**config.mk**
```make
export PLATFORM = asap7
export DESIGN_NAME = user_data_ram
export DESIGN_NICKNAME = d
export VERILOG_FILES = /design/src/rtl/user_data_ram.sv
export SDC_FILE = /design/constraint.sdc
export NUM_CORES = 1
export LEC_CHECK = 0
export ABC_AREA = 1
export ABC_CLOCK_PERIOD_IN_PS = 290
export BUFFER_PORTS_ARGS = -buffer_cell BUFx4_ASAP7_75t_R
export CELL_PAD_IN_SITES_DETAIL_PLACEMENT = 1
export CELL_PAD_IN_SITES_GLOBAL_PLACEMENT = 2
export CORE_MARGIN = 1.5
export CORE_UTILIZATION = 41
export CORNER = TC
export CTS_CLUSTER_SIZE = 25
export DETAILED_ROUTE_END_ITERATION = 6
export PLACE_DENSITY_LB_ADDON = 0.1
export SLEW_MARGIN = 20
export SYNTH_ARGS = -nofsm -noshare
export SYNTH_HDL_FRONTEND = slang
export SYNTH_SLANG_ARGS = --single-unit
export TNS_END_PERCENT = 5
```
**constraint.sdc**
```tcl
# times in ps, capacitances in fF
create_clock -name clock -period 290 [get_ports clock]
set_input_delay 0 -clock clock [delete_from_list [all_inputs] [get_ports clock]]
set_output_delay 0 -clock clock [all_outputs]
set_load 1 [all_outputs]
```
**src/rtl/user_data_ram.sv**
```systemverilog
// Dual-read-port data RAM that preloads itself from INIT_VALUES after reset.
// Optional macro USER_DATA_RELOAD_EN adds a reload port that reruns the preload.
module user_data_ram #(
  parameter int DATA_WIDTH = 8,
  parameter int DEPTH      = 16,
  parameter int ADDR_WIDTH = 4,
  parameter logic [DEPTH*DATA_WIDTH-1:0] INIT_VALUES =
    (DEPTH*DATA_WIDTH)'(8'hBB) | ((DEPTH*DATA_WIDTH)'(8'h77) << DATA_WIDTH)
) (
  input  logic                  clock,
  input  logic                  reset,
  input  logic                  we,
  input  logic [ADDR_WIDTH-1:0] waddr,
  input  logic [DATA_WIDTH-1:0] wdata,
  input  logic [ADDR_WIDTH-1:0] raddr,
  output logic [DATA_WIDTH-1:0] rdata,
  input  logic [ADDR_WIDTH-1:0] dbg_addr,
  output logic [DATA_WIDTH-1:0] dbg_data,
  output logic                  ready
`ifdef USER_DATA_RELOAD_EN
  ,
  input  logic                  reload
`endif
);

  typedef enum logic {
    ST_LOAD = 1'b0,
    ST_RUN  = 1'b1
  } state_t;

  state_t                r_state;
  state_t                w_state_next;
  logic [ADDR_WIDTH-1:0] r_load_ptr;
  logic [ADDR_WIDTH-1:0] w_load_ptr_next;
  logic                  r_ready;
  logic                  w_ready_next;
  logic                  w_reload;

  logic                  w_mem_we;
  logic [ADDR_WIDTH-1:0] w_mem_addr;
  logic [DATA_WIDTH-1:0] w_mem_wdata;
  logic [DATA_WIDTH-1:0] r_mem [DEPTH];
  logic [DATA_WIDTH-1:0] w_init_word [DEPTH];

`ifdef USER_DATA_RELOAD_EN
  assign w_reload = reload;
`else
  assign w_reload = 1'b0;
`endif

  // Unpack the flat preload vector so the load path is a plain array lookup.
  generate
    for (genvar gi = 0; gi < DEPTH; gi++) begin : g_init
      assign w_init_word[gi] = INIT_VALUES[gi*DATA_WIDTH +: DATA_WIDTH];
    end
  endgenerate

  always_ff @(posedge clock) begin
    if (reset) begin
      r_state    <= ST_LOAD;
      r_load_ptr <= '0;
      r_ready    <= 1'b0;
    end else begin
      r_state    <= w_state_next;
      r_load_ptr <= w_load_ptr_next;
      r_ready    <= w_ready_next;
    end
  end

  always_comb begin
    w_state_next    = r_state;
    w_load_ptr_next = r_load_ptr;
    w_mem_we        = 1'b0;
    w_mem_addr      = waddr;
    w_mem_wdata     = wdata;
    case (r_state)
      ST_LOAD: begin
        w_mem_we    = 1'b1;
        w_mem_addr  = r_load_ptr;
        w_mem_wdata = w_init_word[r_load_ptr];
        // Pointer parks on the last word; only reset or reload rewinds it.
        if (r_load_ptr == ADDR_WIDTH'(DEPTH - 1)) begin
          w_state_next = ST_RUN;
        end else begin
          w_load_ptr_next = r_load_ptr + ADDR_WIDTH'(1);
        end
      end
      ST_RUN: begin
        if (w_reload) begin
          w_state_next    = ST_LOAD;
          w_load_ptr_next = '0;
        end else begin
          w_mem_we = we;
        end
      end
      default: begin
        w_state_next = ST_LOAD;
      end
    endcase
    if (reset) begin
      w_mem_we = 1'b0;
    end
    w_ready_next = (w_state_next == ST_RUN);
  end

  // Contents are never cleared; the preload defines them.
  always_ff @(posedge clock) begin
    if (w_mem_we) begin
      r_mem[w_mem_addr] <= w_mem_wdata;
    end
  end

  assign ready    = r_ready;
  assign rdata    = r_ready ? r_mem[raddr]    : '0;
  assign dbg_data = r_ready ? r_mem[dbg_addr] : '0;

endmodule
```
; Yosys cells after proc, flatten, opt, wreduce, memory -nomap -nowiden
; Memory sizes are Yosys's and may differ from the RTL's.
; Index checks and enable logic that the tools add are counted.
[totals]
register_bits = 5
ram_bits = 128
romBits = 128
in_bits = 23
out_inout_bits = 17
elab_cells = 25
mem_count = 2
[op_classes]
add_sub_neg = 1
order_cmp = 1
n_eq_ne = 2
muxes = 14
bitwise = 2
reduce_logical = 1
[mem_list]
columns = name, words, word_bits, read_ports, rd_clocked_by_memory_dff, wr, line
row1 = (no name shown), 16, 8, 1, 0, 0, 80  ; w_mem_wdata = w_init_word[r_load_ptr];
row2 = r_mem, 16, 8, 2, 0, 1, 42  ; logic [DATA_WIDTH-1:0] r_mem [DEPTH];
[ops]
columns = operator, count
row1 = 8-bit 2-to-1 mux, 5
row2 = 4-bit 2-to-1 mux, 3
row3 = 5-bit greater-or-equal comparator (second input constant), 1
row4 = 4-bit NOT with 5-bit output, 1
row5 = 4-bit by 1-bit adder with 4-bit output (second input constant), 1
row6 = 4-bit equality test (second input constant), 1
row7 = 1-bit 2-to-1 mux, 4
row8 = 1-bit case mux with 2 select lines, 2
row9 = 2-bit inequality test (second input constant), 1
row10 = 2-bit AND reduction, 1
row11 = 1-bit NOT, 1

; Longest topological paths before layout
; Gate-level depths: netlist (run 1).
[depth]
depth_word = 5
ltp_mapped = 10
depth_no_buf = 7

; Worst setup path before layout (run 1)
; OpenSTA, ideal clock, no wires.
[synth_timing]
path_type = reg-to-reg
start = reg ready (netlist name)
end = mem r_mem[12][2]
setup_ps = 20.7
t_arrival_ps = 243.2
t_required_ps = 269.3
setup_slack_ps = 26.2
path_stages_with_launch = 10
path_buffers = 2
period_less_slack_ps = 263.8
path_cell_list = DFFHQNx1 BUFx6f NAND2x1 OAI21x1 INVx2 NOR2x2 INVx3 BUFx3 OAI21x1 NAND2x1
[synth_lines]
columns = item, line
row1 = end: declaration, 42

==> metrics, run 1 <==
Tmin final 282 ps; maxcap violations 0; GRT Util Overall 0.101; via count 11200; die span in y 22.4 um; Starting Density 0.416; die footprint 502 sq um; hold path start wdata[0]; largest family of logic cells by synthesized area simple AND/OR/NAND/NOR gates; drt wl/cell 2.82 um; Clock transition at path regs 16 ps; post-synthesis average cell area 0.119 sq um; PortBufs 39; switch share 0.339; HPWL after DPL 2.82 mm; first-pass GRT wire length 6.23 mm; Total Wirelength 4.19 mm; Worst VDD drop 0.00367 V; post-synthesis xor/xnor area fraction 0; flops & latches, synth 133; Cell Chain, Critical Path BUFx3 -> NOR2x1 -> NOR2x1 -> NAND2x1 -> NOR2x2 -> INVx2 -> BUFx3 -> OAI21x1 -> NAND2x1; required time worst endpoint 360 ps; Cell Rows 71; Final Max Tran Viols 0; global route total overflow 0; CTS Buffer Depth 2; Pint 1.26 mW; Max Clock Skew 5.33 ps; status completed; Final ANT Viol Nets 0; WP buf/inv 3; Leakage 143 nW; cell family contributing the most delay on the critical path simple AND/OR/NAND/NOR gates; # IOs 40; Adder-Cell Fraction of Synth Area 0; utilization after layout 0.458; worst r2r src ready; DR pass1 iterations 4; most common cell after layout, fill and taps aside NAND2x1; Layout Area Growth over Synthesis 10.1%; CTS Root Cell BUFx4; HP Class input pin to flip-flop; CP Max Fanout 7; CP Capture Type flip-flop; crit-path max cell delay 63 ps; final hold vios 0; Synth cell types 24; H-tree depth 4; CP arrival 352 ps; Worst setup SP type flip-flop; fin cells 1484; Worst Setup SP ready; simple-gate area share of the yosys netlist 0.332; sequential share of power 0.392; Clk pwr share 0.336; Core Region 372 sq um; most frequent cells in the layout NAND2x1 (284), AOI21x1 (195), OAI21x1 (185); Tcrit/Tclk final 0.972; Syn Std Cell Area 155 sq um; largest net degree at the start of global routing 73; Die W 22.4 um; Power Density 11200 nW/um^2; 1st-iter DRT viols 120; CTS tree built; Mapped Nets 1320; fmax 3.55 GHz; number of antenna diodes 0; clock latency on the worst-skew pair 85 ps; Setup CP Type flip-flop to flip-flop; Final GP Congestion 0.550; Cells after DPL 1443; clock buffer count from CTS 17; Setup Viol. Count Final 0; vias in the first global route 10300; share of layout cells above drive strength 1 0.150; sequential fraction of the synthesis area 0.251; Tightest Pin Transition 131 ps; nets@finish 1354; Yosys warnings 1; Net Switching 0.644 mW; Max-slew headroom 0.592; unrepaired setup endpoints after global routing true; Num Clock Sinks 133; Mapped Cells 1297; post-synthesis compound-gate area fraction 0.310; Comb power frac 0.273; Residual DRC 0; vias per cell 7.53; Critical-path top delay cell DFFHQNx2
cell type report:
class,instances,area [sq um]
fill,2410,202
multi-input combinational,896,99.3
sequential,133,38.8
timing repair buffer,132,15.2
inverter,151,6.82
clock buffer,27,5.67
tap,142,4.14
clock inverter,3,0.219
worst min-delay path, stage by stage:
cell	delay, ps
BUFx4	22
AO22x1	23
BUFx6f	25
NAND3x1	22
NAND2x1	9
cells by family (layout without fill, tap and decap cells):
| family | Yosys count | count (layout) |
|---|---|---|
| compound gates | 419 | 419 |
| buf+inv | 268 | 313 |
| flops | 133 | 133 |
| simple gates | 477 | 477 |
worst paths after layout:
check | cells past startpoint | to | slack [ps]
worst max-delay path | 9 | r_mem[15][0] | 8
worst min-delay path | 5 | r_mem[0][0] | 4
worst max register to register | 9 | r_mem[15][0] | 8
worst min register to register | 3 | r_mem[1][7] | 65
registers in the layout, indices dropped and copies added, names as in the netlist:
signal and flops:
r_mem 128, ready 1, r_load_ptr 4
per-layer routing:
| layer | part of all wire | routed length [um] | global-route usage |
|---|---|---|---|
| M5 | 0.011 | 46 | 0.0147 |
| M3 | 0.51 | 2120 | 0.212 |
| M7 | 0 | 0 | 0 |
| M6 | 0 | 0 | 0 |
| M4 | 0.056 | 234 | 0.0137 |
| M2 | 0.43 | 1780 | 0.246 |
per-stage QoR:
step / TNS [ps] / hold WS, ps / cell area (sq um) / setup WS (ps) / power (mW)
final: 0 / 3.57 / 170 / 8.16 / 1.90
after global routing: -21.3 / 1.06 / 170 / -2.65 / 1.96
after CTS: 0 / 1.97 / 170 / 5.13 / 1.91
after detailed placement: -2.12 / 22.3 / 163 / -0.619 / 1.28
after global placement: 0 / 22.1 / 163 / 1.73 / 1.28
after floorplan: 0 / -5.29 / 155 / 26.2 / 1.19
power by group through the flow:
stage / clock network, mW / registers [mW] / logic, mW
global route: 0.663 / 0.749 / 0.549
global placement: 0 / 0.763 / 0.514
finish: 0.639 / 0.745 / 0.519
detailed placement: 0 / 0.763 / 0.519
CTS: 0.646 / 0.746 / 0.522
floorplan: 0 / 0.755 / 0.440
cells in the mapped netlist:
master,n,area [sq um]
NAND2x1,284,24.8
AOI21x1,195,22.7
OAI21x1,185,21.6
INVx1,141,6.17
DFFHQNx1,133,38.8
NAND3x1,128,20.5
BUFx2,61,4.45
BUFx3,51,4.46
NOR2x1,38,3.32
AO21x1,34,2.97
AND2x2,20,1.75
INVx2,8,0.467
AO22x1,4,0.525
NOR2x2,4,0.583
INVx3,2,0.146
AND2x4,1,0.146
AND3x1,1,0.0875
BUFx12f,1,0.262
BUFx4,1,0.102
BUFx4f,1,0.117
BUFx5,1,0.117
BUFx6f,1,0.146
OA211x2,1,0.117
OR4x1,1,0.102
repair_timing:
item / in CTS / in global routing
pin swaps: 0 / 0
setup endpoints to repair: 16 / 42
hold buffers: 9 / 0
resized for setup: 2 / 4
cloned: 0 / 0
hold endpoints to repair: 8 / 0
setup buffers: 1 / 1
Power figures use the tool's default switching activity.
==> run 2: changes to the inputs <==
--- a/config.mk
+++ b/config.mk
@@ -10,12 +10,12 @@
 export BUFFER_PORTS_ARGS = -buffer_cell BUFx4_ASAP7_75t_R
 export CELL_PAD_IN_SITES_DETAIL_PLACEMENT = 1
 export CELL_PAD_IN_SITES_GLOBAL_PLACEMENT = 2
-export CORE_MARGIN = 1.5
 export CORE_UTILIZATION = 41
 export CORNER = TC
 export CTS_CLUSTER_SIZE = 25
 export DETAILED_ROUTE_END_ITERATION = 6
 export PLACE_DENSITY_LB_ADDON = 0.1
+export SETUP_SLACK_MARGIN = 15.0
 export SLEW_MARGIN = 20
 export SYNTH_ARGS = -nofsm -noshare
 export SYNTH_HDL_FRONTEND = slang
==> metrics, run 2 (same netlist as run 1, synthesis figures left out) <==
status completed; HP Class input pin to flip-flop; clock latency on the worst-skew pair 85 ps (about the same); max reg flops 128 (unchanged); WHS Endpoint r_mem[15][7]; drt wl/cell 2.90 um (+2.9%); most frequent cells in the layout NAND2x1 (281), AOI21x1 (195), OAI21x1 (185); R2R cell count 9 (unchanged); fin cells 1498 (+0.94%); DR pass1 iterations 3 (-1); Power Density 10900 nW/um^2 (-2.2%); H-tree depth 4 (unchanged); setup_tns 0 ps (unchanged); Filler Cells Inserted 2448 (+1.6%); Tmin final 279 ps (-3.34 ps); fmax 3.59 GHz (+1.2%); Die W 21.4 um (-4.5%); Leakage 152 nW (+6.6%); Net Switching 0.659 mW (+2.3%); sequential share of power 0.390 (-0.002); required time worst endpoint 368 ps (+8 ps); PortBufs 39 (unchanged); Biggest register r_mem; CTS tree built; Starting Density 0.416 (unchanged); hold-critical path depth 6 (+1); Max Clock Skew 5.23 ps (-0.106 ps); Worst R2R End r_mem[10][2]; Comb power frac 0.284 (+0.011); switch share 0.344 (+0.00581); 1st-iter DRT viols 75 (-38%); Setup Viol. Count Final 0 (unchanged); Layout Area Growth over Synthesis 13.2%; global route total overflow 0 (unchanged); Setup CP Type flip-flop to flip-flop; most common cell after layout, fill and taps aside NAND2x1; Tcrit/Tclk final 0.960 (-0.0115); CP Capture Type flip-flop; CP Max Fanout 24 (+17); Tightest Pin Transition 160 ps (+29.5 ps); unrepaired setup endpoints after global routing true; die footprint 459 sq um (-8.7%); Final GP Congestion 0.549 (-0.18%); area of the multi-input gates 101 sq um (+1.7%); maxcap violations 0 (unchanged); Residual DRC 0 (unchanged); Core Region 372 sq um (unchanged); Final Max Tran Viols 0 (unchanged); Sequential cell area 38.8 sq um (unchanged); first-pass GRT wire length 6.30 mm (+1.1%); Final ANT Viol Nets 0 (unchanged); worst r2r src ready; CTS Buffer Depth 2 (unchanged); Max-slew headroom 0.499 (-0.0923); HPWL after DPL 2.74 mm (-2.8%); Worst VDD drop 0.00388 V (+5.6%); Pint 1.25 mW (-0.28%); Num Clock Sinks 133 (unchanged); Worst setup SP type flip-flop; clock buffer count from CTS 17 (unchanged); Total Wirelength 4.35 mm (+3.8%); nets@finish 1366 (+0.89%); Critical-path top delay cell DFFHQNx2; Clock transition at path regs 16 ps (about the same); Cell Chain, Critical Path BUFx6f -> NAND2x2 -> OAI21x1 -> INVx2 -> AND2x4 -> INVx2 -> BUFx10 -> OAI21x1 -> NAND2x1; reg-to-reg setup timing slack 11 ps (+3 ps); number of antenna diodes 0 (unchanged); # IOs 40 (unchanged); Cells after DPL 1439 (-0.28%); GRT Util Overall 0.115 (+0.0136); Cell Rows 71 (unchanged); final hold vios 0 (unchanged); die span in y 21.4 um (-4.5%); CTS Root Cell BUFx4; crit-path max cell delay 65 ps (+3 ps); hold path start wdata[7]; Clk pwr share 0.326 (-0.010); largest net degree at the start of global routing 73 (unchanged); vias in the first global route 10400 (+0.54%); share of layout cells above drive strength 1 0.176 (+0.0265); via count 11300 (+1.2%); vias per cell 7.55 (+0.29%); CP arrival 357 ps (+5 ps)
## run 2: cell types whose count changed in the layout (fill, tap and decap cells not counted), moves of 4 or more
cell	delta
INVx2	+7
BUFx12f	+4
BUFx6f	-5
NAND3x2	+10
INVx1	-9
BUFx16f	+4
BUFx10	+7
NAND3x1	-10
## run 2: stage by stage
step | area [sq um] | hold slack (ps) | setup WS [ps] | power (mW) | util
2_1_floorplan | 155 | -5.29 | 26.2 | 1.19 | -
3_3_place_gp | 163 | 23.0 | 3.26 | 1.28 | 0.439
3_5_place_dp | 163 | 23.0 | 0.945 | 1.29 | 0.439
4_1_cts | 170 | 2.75 | 8.36 | 1.90 | 0.457
5_1_grt | 175 | 4.17 | 1.62 | 1.97 | 0.471
6_report | 175 | 5.44 | 11.5 | 1.91 | 0.471
## run 2: worst max-delay path by stage
stage | startpoint | slack, ps | endpoint | cells after the start
after floorplan | ready | 26 | r_mem[12][2] | 9
after global routing | ready | 2 | r_mem[8][7] | 9
final | ready | 11 | r_mem[10][2] | 9
after global placement | ready | 3 | r_mem[3][4] | 7
after detailed placement | ready | 0.9 | r_mem[3][4] | 7
after CTS | ready | 8 | r_mem[14][4] | 8
## run 2: final cells by class
class / count / area share
flip-flops and latches: 133 / 0.222
clock buffers: 29 / 0.0316
well taps: 142 / 0.0237
repair buffers: 144 / 0.104
multi-input cells: 896 / 0.577
clock inverters: 3 / 0.00125
inverters: 151 / 0.0399
## run 2: routing by layer
layer / share of wire / vias up / routed length [um] / global-route usage
M2: 0.41 / 6581 / 1790 / 0.266
M3: 0.53 / 415 / 2290 / 0.251
M1: - / 4271 / - / -
M7: 0 / - / 0 / 0
M6: 0 / 0 / 0 / 0
M5: 0.010 / 0 / 44 / 0.0165
M4: 0.052 / 44 / 226 / 0.0174
## run 2: critical path, delay by kind of cell (launching register included)
family          cells  cell delay, ps
compound gates      2              51
buf+inv             4              85
simple gates        3              51
flops               1              65
## run 2: timing repair
item	CTS	global route
gates cloned	0	6
hold endpoints to repair	13	0
resized for setup	12	57
hold buffers	9	0
pin swaps	2	16
setup buffers	1	11
endpoints found under the setup margin	139	142
## run 2: power by group through the flow
stage	Sequential (mW)	Combinational, mW	Clock [mW]
final	0.746	0.544	0.625
after CTS	0.746	0.526	0.629
after floorplan	0.755	0.440	0
after global routing	0.751	0.573	0.646
after detailed placement	0.763	0.522	0
after global placement	0.762	0.517	0
==> run 3: changes to the inputs <==
--- a/config.mk
+++ b/config.mk
@@ -7,13 +7,13 @@
 export LEC_CHECK = 0
 export ABC_AREA = 1
 export ABC_CLOCK_PERIOD_IN_PS = 290
-export BUFFER_PORTS_ARGS = -buffer_cell BUFx4_ASAP7_75t_R
 export CELL_PAD_IN_SITES_DETAIL_PLACEMENT = 1
 export CELL_PAD_IN_SITES_GLOBAL_PLACEMENT = 2
-export CORE_UTILIZATION = 41
+export CORE_UTILIZATION = 42
 export CORNER = TC
 export CTS_CLUSTER_SIZE = 25
 export DETAILED_ROUTE_END_ITERATION = 6
+export DONT_BUFFER_PORTS = 1
 export PLACE_DENSITY_LB_ADDON = 0.1
 export SETUP_SLACK_MARGIN = 15.0
 export SLEW_MARGIN = 20
==> metrics, run 3 (same netlist as run 1, synthesis figures left out) <==
crit-path max cell delay 62 ps (-3 ps); nets@finish 1328 (-2.8%); utilization after layout 0.459 (-0.0116); Power Density 10700 nW/um^2 (-1.9%); Crit path depth 8 (-1); HPWL after DPL 2.73 mm (-0.42%); switch share 0.338 (-0.00620); most common cell after layout, fill and taps aside NAND2x1; global route total overflow 0 (unchanged); CTS Buffer Depth 2 (unchanged); vias per cell 7.64 (+1.2%); die span in y 21.2 um (-1.1%); HP Class input pin to flip-flop; Tmin final 279 ps (+0.445 ps); routed wl M3 2.24 mm (-2.1%); Max Clock Skew 4.88 ps (-0.342 ps); die footprint 449 sq um (-2.2%); fmax 3.58 GHz (-0.16%); Final Max Tran Viols 0 (unchanged); Filler Cells Inserted 2387 (-2.5%); CP Capture Type flip-flop; via count 11100 (-1.8%); Max-slew headroom 0.535 (+0.0362); Tcrit/Tclk final 0.962 (+0.00153); clock latency on the worst-skew pair 86 ps (about the same); required time worst endpoint 368 ps (about the same); Worst VDD drop 0.00342 V (-12%); area of the multi-input gates 99.4 sq um (-1.6%); Comb power frac 0.271 (-0.013); Pint 1.18 mW (-6.1%); R2R cell count 8 (-1); share of layout cells above drive strength 1 0.132 (-0.0438); Biggest register r_mem; CTS Root Cell BUFx4; Cell Chain, Critical Path BUFx6f -> NAND2x1 -> OAI21x1 -> BUFx3 -> AND2x2 -> BUFx6f -> NAND3x1 -> NAND2x1; Worst setup SP type flip-flop; hold slack 7.34 ps (+1.89 ps); Clock transition at path regs 15 ps (about the same); unrepaired setup endpoints after global routing true; CP Max Fanout 20 (-17%); DR pass1 iterations 4 (+1); Final ANT Viol Nets 0 (unchanged); sequential share of power 0.418 (+0.028); Critical-path top delay cell DFFHQNx2; vias in the first global route 10300 (-0.90%); H-tree depth 4 (unchanged); Setup Viol. Count Final 0 (unchanged); Routed M2 length 1.80 mm (+0.62%); Core Region 361 sq um (-2.8%); Final GP Congestion 0.554 (+0.91%); WL M4 206 um (-8.8%); Sequential cell area 38.8 sq um (unchanged); Cell Rows 70 (-1.4%); Setup CP Type flip-flop to flip-flop; CP arrival 357 ps (about the same); first-pass GRT wire length 6.29 mm (about the same); Starting Density 0.428 (+0.0119); drt wl/cell 2.95 um (+1.8%); GRT Util Overall 0.117 (+0.00227); max reg flops 128 (unchanged); Residual DRC 0 (unchanged); Die W 21.2 um (-1.1%); PortBufs 0 (-100%); Num Clock Sinks 133 (unchanged); 1st-iter DRT viols 91 (+21%); WP buf/inv 3 (-1); hold-critical path depth 6 (unchanged); largest net degree at the start of global routing 74 (+1.4%); number of antenna diodes 0 (unchanged); Layout Area Growth over Synthesis 7.35%; most frequent cells in the layout NAND2x1 (283), AOI21x1 (195), OAI21x1 (185); final hold vios 0 (unchanged); cell family contributing the most delay on the critical path simple AND/OR/NAND/NOR gates; clock buffer count from CTS 17 (unchanged); Tightest Pin Transition 149 ps (-11.6 ps); CTS tree built; # IOs 40 (unchanged); Net Switching 0.602 mW (-8.7%); maxcap violations 0 (unchanged); highest routed layer M5; status completed; Total Wirelength 4.29 mm (-1.2%); Leakage 136 nW (-11%); Clk pwr share 0.311 (-0.015)
run 3: final timing paths:
kind	from	to	slack (ps)
max	ready	r_mem[0][3]	11
min	wdata[3]	r_mem[10][3]	7
max reg2reg	ready	r_mem[0][3]	11
min reg2reg	r_mem[1][5]	r_mem[1][5]	65
run 3: layout make-up:
class	instances	area share
clock buffer	27	0.0292
clock inverter	1	0.000439
inverter	151	0.0411
multi-input combinational	896	0.599
sequential	133	0.234
tap	140	0.0246
timing repair buffer	106	0.0714
run 3: stage by stage:
stage	area (sq um)	setup WS (ps)	std cells	setup TNS, ps	total power, mW
detailed placement	158	-17.4	1392	-932	1.24
global route	166	3.46	1454	0	1.83
CTS	165	11.6	1454	0	1.79
finish	166	11.0	1454	0	1.78
global placement	158	-13.4	1392	-556	1.23
floorplan	155	26.2	1297	0	1.19
run 3: power by group through the flow:
stage	Sequential, mW	Clock (mW)	Combinational, mW
2_1_floorplan	0.755	0	0.440
3_3_place_gp	0.762	0	0.470
3_5_place_dp	0.763	0	0.474
4_1_cts	0.745	0.559	0.483
5_1_grt	0.749	0.576	0.508
6_report	0.745	0.554	0.482
run 3: worst register-to-register path, delay by kind of cell, from the launching register on:
kind / cells / stage delay (ps)
flip-flops: 1 / 62
buffers and inverters: 3 / 75
AND/OR/NAND/NOR: 4 / 118
AO/OA/AOI/OAI: 1 / 17
run 3: repair_timing:
| action | 4_1_cts | 5_1_grt |
|---|---|---|
| gates resized for setup | 1 | 7 |
| setup buffers | 4 | 0 |
| pin swaps | 0 | 1 |
| endpoints found under the hold margin | 133 | 0 |
| hold buffers | 30 | 0 |
| setup endpoints to repair | 128 | 101 |
run 3: layer usage:
| metal | GRT usage | vias up |
|---|---|---|
| M1 | - | 4201 |
| M2 | 0.271 | 6483 |
| M3 | 0.254 | 376 |
| M4 | 0.0197 | 51 |
| M5 | 0.0181 | 0 |
| M6 | 0 | 0 |
| M7 | 0 | - |
